<file path="src/rtl/risky_pipe_ctrl.sv">
// Pipeline sequencer for the risky core: arbitrates the shared memory port between
// fetch and execute loads/stores and drives stall/bubble/flush for control transfers.
module risky_pipe_ctrl #(
  parameter int unsigned MEM_TIMEOUT = 16
) (
  input  logic       clk,
  input  logic       rst_n,
  input  logic       dec_valid,
  input  logic [6:0] dec_op,
  input  logic       ex_mem_req,
  input  logic       mem_ack,
  input  logic       br_resolve,
  input  logic       br_taken,
  output logic       fetch_en,
  output logic       dec_stall,
  output logic       ex_bubble,
  output logic       ex_stall,
  output logic       mem_sel,
  output logic       pc_redirect,
  output logic       flush,
  output logic       mem_err,
  output logic [1:0] ctrl_state
);

  localparam int unsigned ST_W  = 2;
  localparam int unsigned CNT_W = 8;
  localparam int unsigned OP_W  = 7;

  localparam logic [ST_W-1:0] ST_RUN  = 2'd0;
  localparam logic [ST_W-1:0] ST_CTRL = 2'd1;
  localparam logic [ST_W-1:0] ST_MEM  = 2'd2;

  localparam logic [OP_W-1:0] OP_BRANCH = 7'b1100011;
  localparam logic [OP_W-1:0] OP_JAL    = 7'b1101111;
  localparam logic [OP_W-1:0] OP_JALR   = 7'b1100111;

  // Last MEM wait count before a forced release.
  localparam logic [CNT_W-1:0] CNT_LAST = CNT_W'(MEM_TIMEOUT - 1);

  logic [ST_W-1:0]  state_q, state_d;
  logic [CNT_W-1:0] cnt_q, cnt_d;
  logic             ctl;

  // State and wait counter registers with synchronous reset.
  always_ff @(posedge clk) begin
    if (!rst_n) begin
      state_q <= ST_RUN;
      cnt_q   <= '0;
    end else begin
      state_q <= state_d;
      cnt_q   <= cnt_d;
    end
  end

  // Next-state and Mealy output logic.
  always_comb begin
    state_d     = state_q;
    cnt_d       = cnt_q;
    fetch_en    = 1'b1;
    dec_stall   = 1'b0;
    ex_bubble   = 1'b0;
    ex_stall    = 1'b0;
    mem_sel     = 1'b0;
    pc_redirect = 1'b0;
    flush       = 1'b0;
    mem_err     = 1'b0;
    ctrl_state  = state_q;
    ctl         = dec_valid &&
                  (dec_op == OP_BRANCH || dec_op == OP_JAL || dec_op == OP_JALR);

    case (state_q)
      ST_RUN: begin
        if (ex_mem_req) begin
          mem_sel   = 1'b1;
          fetch_en  = 1'b0;
          dec_stall = 1'b1;
          ex_stall  = 1'b1;
          state_d   = ST_MEM;
          cnt_d     = '0;
        end else if (ctl) begin
          fetch_en = 1'b0;
          state_d  = ST_CTRL;
        end
      end
      ST_CTRL: begin
        // ex_mem_req here is a protocol violation and is deliberately ignored.
        if (!br_resolve) begin
          fetch_en  = 1'b0;
          dec_stall = 1'b1;
          ex_bubble = 1'b1;
        end else begin
          if (br_taken) begin
            pc_redirect = 1'b1;
            flush       = 1'b1;
            fetch_en    = 1'b0;
            ex_bubble   = 1'b1;
          end
          state_d = ST_RUN;
        end
      end
      ST_MEM: begin
        mem_sel   = 1'b1;
        fetch_en  = 1'b0;
        dec_stall = 1'b1;
        if (mem_ack || cnt_q == CNT_LAST) begin
          ex_bubble = 1'b1;
          mem_err   = !mem_ack;
          state_d   = ST_RUN;
          cnt_d     = '0;
        end else begin
          ex_stall = 1'b1;
          cnt_d    = cnt_q + CNT_W'(1);
        end
      end
      default: begin
        state_d = ST_RUN;
        cnt_d   = '0;
      end
    endcase

    if (!rst_n) begin
      fetch_en    = 1'b0;
      dec_stall   = 1'b0;
      ex_bubble   = 1'b0;
      ex_stall    = 1'b0;
      mem_sel     = 1'b0;
      pc_redirect = 1'b0;
      flush       = 1'b0;
      mem_err     = 1'b0;
      ctrl_state  = ST_RUN;
    end
  end

endmodule

</file>
<file path="config.mk">
export PLATFORM = ihp-sg13g2
export DESIGN_NAME = risky_pipe_ctrl
export DESIGN_NICKNAME = d
export VERILOG_FILES = /design/src/rtl/risky_pipe_ctrl.sv
export SDC_FILE = /design/constraint.sdc
export NUM_CORES = 1
export LEC_CHECK = 0
export BUFFER_PORTS_ARGS = -buffer_cell sg13g2_buf_4
export CAP_MARGIN = 20
export CORE_UTILIZATION = 30
export DETAILED_ROUTE_END_ITERATION = 12
export GPL_TIMING_DRIVEN = 0
export PLACE_DENSITY = 0.5
export SYNTH_ARGS = -nofsm -noshare
export SYNTH_HDL_FRONTEND = slang
export SYNTH_SLANG_ARGS = --single-unit
</file>
<file path="constraint.sdc">
create_clock -name clk -period 0.9 [get_ports clk]
set_input_delay 0.18 -clock clk [delete_from_list [all_inputs] [get_ports clk]]
set_output_delay 0.18 -clock clk [all_outputs]
set_load 0.02 [all_outputs]
</file>
=== Word-level counts from Yosys, hierarchy flattened ===
Index checks and enable logic that the tools add are counted.

* Div/mod/pow operators: 0
* Eq/ne operators: 10
* Bitwise logic cells: 1
* Mux-type cells: 35
* Multipliers: 0
* $lt $le $gt $ge: 0
* $add $sub $neg: 1
* Reduce and logical (&&, ||, !) cells: 8
* Shifts and indexed selects: 0

{| class="wikitable"
|+ Operators with widths
! operator !! number
|-
| 8-bit case mux with 3 select lines || 1
|-
| 7-bit equality test (second input constant) || 3
|-
| 1-bit two-way mux || 21
|-
| 8-bit two-way mux || 2
|-
| 2-bit two-way mux || 5
|-
| 8-bit by 1-bit adder with 8-bit output (second input constant) || 1
|-
| 8-bit by 4-bit equality test with 1-bit output (second input constant) || 1
|-
| 2-bit != test (second input constant) || 3
|-
| 1-bit case mux with 2 select lines || 3
|-
| 1-bit case mux with 3 select lines || 2
|-
| 2-bit case mux with 3 select lines || 1
|-
| 1-bit logical OR || 3
|-
| 3-bit != test (second input constant) || 1
|-
| 3-bit AND reduction || 1
|-
| 2-bit by 1-bit equality test with 1-bit output (second input constant) || 1
|-
| 2-bit equality test (second input constant) || 1
|-
| 2-bit zero test || 1
|-
| 2-bit AND reduction || 1
|-
| 1-bit logical AND || 1
|-
| 1-bit zero test || 1
|-
| 1-bit NOT || 1
|}

* Bits in read-only memories: 0
* Output and inout port bits: 10
* Latch bits: 0
* Register bits: 10
* Memories kept: 0
* Input port bits: 14
* Logic and storage cells: 57
* Bits in writable memories: 0

=== Depth between registers and ports, before layout ===
Gate-level depths: netlist (run 1).

* Depth after elaboration: 8
* Gate-level depth with buffers: 6
* Mapped depth without buffers: 5

=== Worst setup path after synthesis (run 1) ===
No wires, ideal clock.

* Path kind: input to output
* Start: input rst_n
* End: output pc_redirect
* Path slack: -282 ps
* Cell stages on the path: 6
* Path buffers: 2
* Arrival: 1,002 ps
* Required time: 720 ps
* Cell sequence: buf_8 > inv_1 > nor2_1 > nand2b_1 > nor2_1 > buf_1

* Word-level cells in the longest chain between the ends: 1

{| class="wikitable"
|+ RTL lines
! item !! RTL line !! text
|-
| start: declaration || 7 || <nowiki>input logic rst_n,</nowiki>
|-
| 1-bit two-way mux || - ||
|-
| end: declaration || 19 || <nowiki>output logic pc_redirect,</nowiki>
|}

No other way between the ends.

=== Final worst setup path (run 1) ===
* Start: register cnt_q[2]
* End: output ex_bubble

* Word-level cells in the longest chain between the ends: 5

{| class="wikitable"
|+ RTL lines
! item !! RTL line !! text
|-
| start: declaration || 41 || <nowiki>logic [CNT_W-1:0] cnt_q, cnt_d;</nowiki>
|-
| start signal: assignment || 51 || <nowiki>cnt_q <= cnt_d;</nowiki>
|-
| 8-bit by 4-bit equality test with 1-bit output || 105 || <nowiki>if (mem_ack || cnt_q == CNT_LAST) begin</nowiki>
|-
| 1-bit logical OR || 105 ||
|-
| 1-bit two-way mux || 105 ||
|-
| 1-bit case mux with 2 select lines || 71 || <nowiki>case (state_q)</nowiki>
|-
| 1-bit two-way mux || 121 || <nowiki>if (!rst_n) begin</nowiki>
|-
| end: declaration || 16 || <nowiki>output logic ex_bubble,</nowiki>
|}

No other way between the ends.

==> impl_results.md, run 1 <==
* Ys Warns at 1
* CTS max path bufs at 2
* Final Cell Area at roughly 2100 sq um
* Slew @ Worst Pin at 0.177 ns
* Total Wirelength at 3.39 mm
* Place WS at -0.185 ns
* Final Util at 0.512
* # IOs at 24
* Worst stage delay on the critical path at about 0.20 ns
* Fin cells at 160
* Library cells used by synthesis at 28
* Die H at 101 um
* Final setup vio count at 13
* Metal3 routed WL at between 1 and 1.5 mm
* Hold Violations, Final at 0
* Max-fanout violation count at 0
* Mapped Cells at 96
* Largest net degree at the start of global routing at 9
* Critical path, cell by cell: and4_1 > buf_8 > a21oi_2 > or3_1 > o21ai_1 > buf_4
* Failing checks: negative setup slack
* Fin crit share at 1.31
* Hold_buf cts at 0
* Die W at 101 um
* Post-Syn Area per Cell at 13.6 sq um
* Clock sink count at 10
* Critical Path AT at 1.00 ns
* Placer Congestion at around 0.5
* Metal4 wire length at about 130 um
* Worst-Skew Late Latency at approximately 0.16 ns
* Worst slew margin at 0.929
* Die ar. at about 10000 sq um
* Vias per inst at around 5.3
* RR Startpoint: cnt_q[2]
* ANT cells at 0
* H-tree Lvls at 1
* Max-cap check violation count at 0
* VDD IR max at 2.15 mV
* CTS clk-pin slew, worst paths at approximately 0.060 ns
* Max stage delay cell, worst path: dfrbpq_2
* Max Freq at approximately 850 MHz
* First-pass GRT wire length at roughly 5.0 mm
* CTS tree: done
* Gr usage total at 0.0437
* WL Metal2 at between 2 and 2.5 mm
* Flop-to-flop setup slack at -0.09 ns
* Power per cell area at approximately 450 nW/um^2
* Tmin final at between 1 and 1.5 ns
* LEAKAGE at 141 nW
* Port bufs at 22
* Worst endpoint required time at 0.72 ns
* Vias at between 800 and 900
* Vias in the first global route at 796
* Post-Place Cells at ~130
* Delay-heaviest family, CP: simple AND/OR/NAND/NOR gates
* Antenna violations before repair at 0
* Final HPWL DP at 2.35 mm
* Area grow syn2layout at 65.0%
* DR WL/cell at between 20 and 25 um
* Grt total ovfl at 0
* Core area at 4190 sq um
* CP Class: reg2out
* Seq/Total Area, Yosys at 0.377
* Row count at 17
* Well Taps at 0
* Share of cells above drive strength 1 at 0.406
* Num CTS Buffers at 3
* Post-route ant nets at 0
* Status: complete, but fails checks
* CP Launch Type: flop
* Worst hold path endpoint: cnt_q[0]
* Reg2Reg Depth at 6
* Pins over their slew limit at 0
* Worst Setup Slack, final at -0.282 ns
* Initial core utilization at 0.310
* Hold Crit Class: in2reg
* Nets at 176
* Predominant post-synthesis flop cell: dfrbpq_1
* DR pass1 iterations at 4
* DRC Markers at 0
* Hold path start: rst_n
* Critical Path End Type: output port
* Skew final at approximately 0.0005 ns
* Hold path cells at 3
* Root Buffer Master: buf_2
* Worst path bufs/invs at 2
* Crit Reg-Reg Endpoint: cnt_q[7]
* Max FO, Critical Path at 3
* Initial drt markers at roughly 50
* Placed Area at between 1500 and 2000 sq um
* Post-Syn Area at approximately 1300 sq um
* Synthesized flop and latch total at 10
* RSZ-0062 raised after global routing: yes
-- stage by stage --
step	setup TNS (ns)	total power, mW	hold WS [ns]
final	-1.72	0.966	0.158
after global routing	-2.85	1.01	0.148
after CTS	-1.89	0.953	0.156
after detailed placement	-1.07	0.771	0.311
after global placement	-0.414	0.768	0.310
after floorplan	-0.0323	0.702	0.261
-- layout by cell type, fill, tap and decap left out, drive strengths merged --
cell / Yosys / layout
buf: 5 / 60
o21ai: 10 / 10
tiehi: 1 / 10
dfrbpq: 10 / 10
nor2: 10 / 10
nand2: 9 / 9
inv: 8 / 8
a21oi: 6 / 6
nand2b: 5 / 5
nand4: 4 / 4
nand3: 4 / 4
and2: 4 / 4
nand3b: 3 / 3
nor2b: 3 / 3
nor4: 2 / 2
a22oi: 2 / 2
or3: 2 / 2
a21o: 2 / 2
and4: 1 / 1
nor3: 1 / 1
or4: 1 / 1
xor2: 1 / 1
or2: 1 / 1
a221oi: 1 / 1
-- report_power, final --
group	internal, mW	switching (mW)
sequential	0.610	0.00371
combinational	0.105	0.0849
clock	0.0665	0.0959
-- Yosys cell counts, types with 2 or more instances --
library cell	instances	area, sq um
and2_1	4	36.3
a22oi_1	2	21.7
nor2_1	9	65.3
buf_2	2	18.1
o21ai_1	10	90.7
nand3_1	4	36.3
dfrbpq_1	10	490
nand3b_1	3	38.1
or3_1	2	25.4
nand2b_1	5	45.4
a21oi_1	6	54.4
nand2_1	8	58.1
buf_8	2	47.2
nor4_1	2	21.8
a21o_1	2	25.4
inv_1	8	43.5
nor2b_1	3	27.2
nand4_1	4	43.5
-- cells by family after synthesis --
| family | after synthesis | synth area share |
|---|---|---|
| XOR/XNOR | 1 | 0.0112 |
| AO/OA/AOI/OAI | 21 | 0.159 |
| buffers and inverters | 13 | 0.0893 |
| flip-flops | 10 | 0.377 |
| AND/OR/NAND/NOR | 50 | 0.358 |
| other | 1 | 0.00558 |
-- final cells by class --
class	count	area, sq um
Fill cell	260	2050
Multi-Input combinational cell	72	766
Timing Repair Buffer	53	630
Sequential cell	10	504
Buffer	4	87.1
Tie cell	10	72.6
Inverter	8	59.9
Clock buffer	3	27.2
-- worst register-to-register path, stage delays in order (launching register included) --
cell and delay [ns]:
dfrbpq_2 0.20, and4_1 0.18, buf_8 0.09, buf_8 0.07, nand4_1 0.12, or2_1 0.13, a22oi_1 0.07
-- how the worst max path moves through the flow --
stage	startpoint	to	slack (ns)	cells past startpoint
final	cnt_q[2]	ex_bubble	-0.28	6
after global routing	cnt_q[5]	ex_bubble	-0.37	5
after CTS	cnt_q[2]	ex_bubble	-0.28	6
after detailed placement	state_q[1]	ex_stall	-0.19	7
after global placement	cnt_q[4]	ex_bubble	-0.16	5
after floorplan	rst_n	pc_redirect	-0.02	6
-- state kept, by name (all words and copies together), names as in the netlist --
signal	count
cnt_q	8
state_q	2
-- per-layer routing --
layer,part of all wire,track usage,vias up
Metal1,-,-,454
Metal2,0.61,0.121,367
Metal3,0.35,0.0618,22
Metal4,0.037,0.000476,0
Metal5,0,0,-
-- repair_timing --
item	CTS	global route
pin swaps	10	11
resized for setup	20	13
setup buffers	13	16
endpoints found under the setup margin	16	17
No activity file was read; power rests on OpenSTA's default activity.
==> run 2: changes to the inputs <==
- REMOVE_ABC_BUFFERS: unset -> 1
==> impl_results.md, run 2 (synthesized netlist as in run 1, its figures left out) <==
* Status: complete, but fails checks
* Failing checks: negative setup slack
* DR pass1 iterations at 4 (unchanged)
* Switching power total at 0.186 mW (+0.63%)
* Critical Path AT at 1.02 ns (+0.02 ns)
* Hold path start: br_resolve
* Busiest metal layer after global routing: Metal2
* Metal2 usage at 0.119 (-0.00143)
* Row count at 17 (unchanged)
* Total Wirelength at 3.20 mm (-5.5%)
* First-pass GRT wire length at 5.23 mm (+4.5%)
* Worst-Skew Late Latency at 0.16 ns (about the same)
* Tmin final at 1.20 ns (+0.0138 ns)
* CTS tree: done
* Pins over their slew limit at 0 (unchanged)
* Largest register FFs at 8 (unchanged)
* RR Startpoint: cnt_q[2]
* Initial core utilization at 0.310 (unchanged)
* Area grow syn2layout at 65.3%
* Well Taps at 0 (unchanged)
* Commonest cells after routing, fill and taps aside: buf_4 (19), buf_1 (19), buf_2 (11), buf_8 (11)
* Max-fanout violation count at 0 (unchanged)
* Internal Pwr Total at 0.783 mW (+0.19%)
* Hold Crit Class: in2reg
* Metal4 Track Usage GR at 0 (-0.000476)
* ANT cells at 0 (unchanged)
* RSZ-0062 raised after global routing: yes
* Storage cell area at 506 sq um (+0.36%)
* Vias at 857 (+1.7%)
* CP Class: reg2out
* Final HPWL DP at 2.24 mm (-4.8%)
* CTS clk-pin slew, worst paths at 0.07 ns (about the same)
* Fill cells at 267 (+2.7%)
* Grt Metal3 use at 0.0694 (+0.00764)
* Vias in the first global route at 866 (+8.8%)
* Initial drt markers at 60 (+22%)
* Grt total ovfl at 0 (unchanged)
* Net Sw Frac at 0.192 (+0.000680)
* Area of the multi-input gates at 744 sq um (-2.8%)
* Num CTS Buffers at 3 (unchanged)
* Power per cell area at 451 nW/um^2 (+0.10%)
* Share of cells above drive strength 1 at 0.413 (+0.00625)
* LEAKAGE at 141 nW (-0.26%)
* Max-cap check violation count at 0 (unchanged)
* Worst Setup Slack, final at -0.296 ns (-0.0138 ns)
* Root Buffer Master: buf_2
* Skew final at 0.00262 ns (+0.00211 ns)
* DRC Markers at 0 (unchanged)
* Nets at 176 (unchanged)
* Max FO, Critical Path at 4 (+1)
* Gr usage total at 0.0455 (+0.00181)
* DR WL/cell at 20.0 um (-5.5%)
* Crit. Startpoint: cnt_q[6]
* Largest net degree at the start of global routing at 9 (unchanged)
* Worst slew margin at 0.931 (+0.00202)
* Clock sink count at 10 (unchanged)
* Vias per inst at 5.36 (+1.7%)
* Biggest register: cnt_q
* Top Registers: cnt_q: 8 flops, state_q: 2 flops
* Hold Violations, Final at 0 (unchanged)
* Placer Congestion at 0.557 (+11%)
* Post-route ant nets at 0 (unchanged)
* Fin crit share at 1.33 (+0.0153)
* Hold_buf cts at 0 (unchanged)
* H-tree Lvls at 1 (unchanged)
* Die ar. at 10200 sq um (unchanged)
* Sequential power share at 0.634 (-0.002)
* Worst endpoint required time at 0.72 ns (about the same)
* Final hold slack at 0.184 ns (+0.0258 ns)
* Clock power share at 0.171 (+0.003)
* Die W at 101 um (unchanged)
* Core area at 4190 sq um (unchanged)
* Combinational power share at 0.195 (about the same)
* Antenna violations before repair at 0 (unchanged)
* Tot Pwr at 0.969 mW (+0.27%)
* Final setup vio count at 15 (+2)
* VDD IR max at 2.24 mV (+4.1%)
* Max Freq at 836 MHz (-1.2%)
* CTS max path bufs at 2 (unchanged)
* Die H at 101 um (unchanged)
* CP Launch Type: flop
* # IOs at 24 (unchanged)
* Slew @ Worst Pin at 0.172 ns (-0.00506 ns)
* Final Util at 0.513 (+0.000865)
* Port bufs at 23 (+4.5%)
* Critical Path End Type: output port
* Final TNS setup at -1.70 ns (+0.0196 ns)
run 2: worst paths after layout:
kind | to | depth (start not counted) | slack, ns
worst max-delay path | ex_bubble | 6 | -0.30
worst min-delay path | state_q[0] | 2 | 0.18
worst max register to register | cnt_q[7] | 6 | -0.15
worst min register to register | cnt_q[3] | 2 | 0.33
run 2: layout make-up:
type	instances	area share
flip-flops and latches	10	0.235
multi-input cells	72	0.346
repair buffers	57	0.347
tie cells	10	0.0338
clock buffers	3	0.0127
inverters	8	0.0253
run 2: metrics by stage:
stage	area, sq um	setup WS, ns	instances
after floorplan	1290	-0.181	100
after global placement	1630	-0.254	123
after detailed placement	1640	-0.237	125
after CTS	2000	-0.273	150
after global routing	2150	-0.380	160
final	2150	-0.296	160
run 2: critical path: stages (launching register included):
cell and delay [ns]:
dfrbpq_2 0.22, nor4_2 0.15, buf_2 0.12, a21oi_2 0.06, or3_1 0.14, o21ai_1 0.05
buf_4 0.13
run 2: metal layers:
layer / wire [um] / part of all wire
Metal2: 1630 / 0.51
Metal3: 1480 / 0.46
Metal4: 89 / 0.028
Metal5: 0 / 0
run 2: power by group through the flow:
stage          Combinational, mW  Clock (mW)  Sequential, mW
3_5_place_dp               0.132           0           0.623
4_1_cts                    0.177       0.172           0.614
2_1_floorplan             0.0595           0           0.624
6_report                   0.189       0.165           0.614
3_3_place_gp               0.127           0           0.627
5_1_grt                    0.208       0.190           0.613
run 2: repair_timing:
item | 4_1_cts | 5_1_grt
setup buffers | 24 | 14
endpoints found under the setup margin | 19 | 16
resized for setup | 38 | 12
cloned | 0 | 0
pin swaps | 13 | 16
==> run 3: changes to the inputs <==
- TNS_END_PERCENT: unset -> 1
==> impl_results.md, run 3 (synthesized netlist as in run 1, its figures left out) <==
* Status: complete, but fails checks
* Failing checks: negative setup slack
* Clock sink count at 10 (unchanged)
* Fin crit share at 1.35 (+0.0250)
* Max-fanout violation count at 0 (unchanged)
* Nets at 161 (-8.5%)
* Final HPWL DP at 2.24 mm (unchanged)
* # IOs at 24 (unchanged)
* Largest register FFs at 8 (unchanged)
* CTS tree: done
* Share of cells above drive strength 1 at 0.379 (-0.0332)
* Gr usage total at 0.0437 (-0.00181)
* Tmin final at 1.22 ns (+0.0225 ns)
* Final setup vio count at 13 (-2)
* Slew @ Worst Pin at 0.239 ns (+0.0665 ns)
* Worst endpoint required time at 0.72 ns (about the same)
* Top Registers: cnt_q: 8 flops, state_q: 2 flops
* Grt total ovfl at 0 (unchanged)
* ANT cells at 0 (unchanged)
* Max-cap check violation count at 0 (unchanged)
* Die ar. at 10200 sq um (unchanged)
* Fin cells at 145 (-9.4%)
* Place WS at -0.237 ns (unchanged)
* Biggest register: cnt_q
* Post-route ant nets at 0 (unchanged)
* Vias in the first global route at 820 (-5.3%)
* Skew final at 0.00134 ns (-0.00128 ns)
* Hold Crit Class: in2reg
* CP Launch Type: flop
* Row count at 17 (unchanged)
* Die W at 101 um (unchanged)
* Worst Setup Slack, final at -0.318 ns (-0.0225 ns)
* DRC Markers at 0 (unchanged)
* Root Buffer Master: buf_2
* Commonest non-fill, non-tap cell in the layout: buf_4
* DR WL/cell at 20.6 um (+3.1%)
* Critical Path AT at 1.04 ns (+0.02 ns)
* Initial core utilization at 0.310 (unchanged)
* Pins over their slew limit at 0 (unchanged)
* Max Freq at 821 MHz (-1.8%)
* Die H at 101 um (unchanged)
* Critical Path End Type: output port
* Final TNS setup at -1.78 ns (-0.0773 ns)
* Post-Place Cells at 125 (unchanged)
* Worst slew margin at 0.905 (-0.0265)
* Max FO, Critical Path at 4 (unchanged)
* Core area at 4190 sq um (unchanged)
* CTS max path bufs at 2 (unchanged)
* RSZ-0062 raised after global routing: yes
* LEAKAGE at 152 nW (+7.8%)
* Port bufs at 23 (unchanged)
* Vias per inst at 5.46 (+2.0%)
* H-tree Lvls at 1 (unchanged)
* Worst-Skew Late Latency at 0.16 ns (about the same)
* CP Class: reg2out
* Vias at 792 (-7.6%)
* Commonest cells after routing, fill and taps aside: buf_4 (22), buf_1 (13), o21ai_1 (10), tiehi (10), dfrbpq_2 (9)
* Area grow syn2layout at 48.3%
* VDD IR max at 5.55 mV (+150%)
* Placer Congestion at 0.557 (unchanged)
* Hold_buf cts at 0 (unchanged)
* Tot Pwr at 0.951 mW (-1.9%)
* Hold Violations, Final at 0 (unchanged)
* First-pass GRT wire length at 4.98 mm (-4.8%)
* Largest net degree at the start of global routing at 9 (unchanged)
* Fill cells at 272 (+1.9%)
* CTS clk-pin slew, worst paths at 0.06 ns (about the same)
* Well Taps at 0 (unchanged)
* Area of the multi-input gates at 733 sq um (-1.5%)
* Power per cell area at 493 nW/um^2 (+9.4%)
* Num CTS Buffers at 3 (unchanged)
* Total Wirelength at 2.99 mm (-6.5%)
* DR pass1 iterations at 4 (unchanged)
* Storage cell area at 506 sq um (unchanged)
* Initial drt markers at 69 (+15%)
* Antenna violations before repair at 0 (unchanged)
[run 3: final cells by class]
class	count	share of cell area
Timing Repair Buffer	42	0.278
Clock buffer	3	0.0141
Tie cell	10	0.0376
Inverter	8	0.0282
Sequential cell	10	0.262
Multi-Input combinational cell	72	0.380
[run 3: worst max-delay path, cell delays in order, from the launching register on]
cell and delay [ns]:
dfrbpq_2 0.22, nor4_2 0.17, buf_2 0.12, a21oi_2 0.06, or3_1 0.14, o21ai_1 0.05, buf_4 0.13
[run 3: per-stage QoR]
| stage | instance area, sq um | utilization | hold WS [ns] |
|---|---|---|---|
| global placement | 1630 | 0.388 | 0.308 |
| floorplan | 1290 | - | 0.261 |
| CTS | 1860 | 0.444 | 0.180 |
| global route | 1930 | 0.460 | 0.172 |
| finish | 1930 | 0.460 | 0.184 |
| detailed placement | 1640 | 0.391 | 0.310 |
[run 3: what timing repair did]
item                                    4_1_cts  5_1_grt
gates resized for setup                      22       11
endpoints found under the setup margin       19       19
setup buffers                                15        3
pin swaps                                     8        9
cloned                                        0        0
[run 3: metal layers]
metal,wire length [um],vias up,track usage
Metal5,0,-,0
Metal4,81,0,0
Metal3,1370,18,0.0674
Metal2,1540,345,0.114
Metal1,-,429,-
[run 3: final timing paths]
check / slack [ns] / to / start / cells past startpoint
setup / recovery: -0.32 / ex_bubble / cnt_q[6] / 6
hold reg to reg: 0.33 / cnt_q[3] / cnt_q[3] / 2
setup reg to reg: -0.21 / state_q[1] / cnt_q[6] / 9
hold / removal: 0.18 / state_q[0] / br_resolve / 2
[run 3: power breakdown]
group / switching (mW) / internal, mW
Sequential: 0.00474 / 0.611
Clock: 0.0989 / 0.0666
Combinational: 0.0775 / 0.0921
Total: 0.181 / 0.770
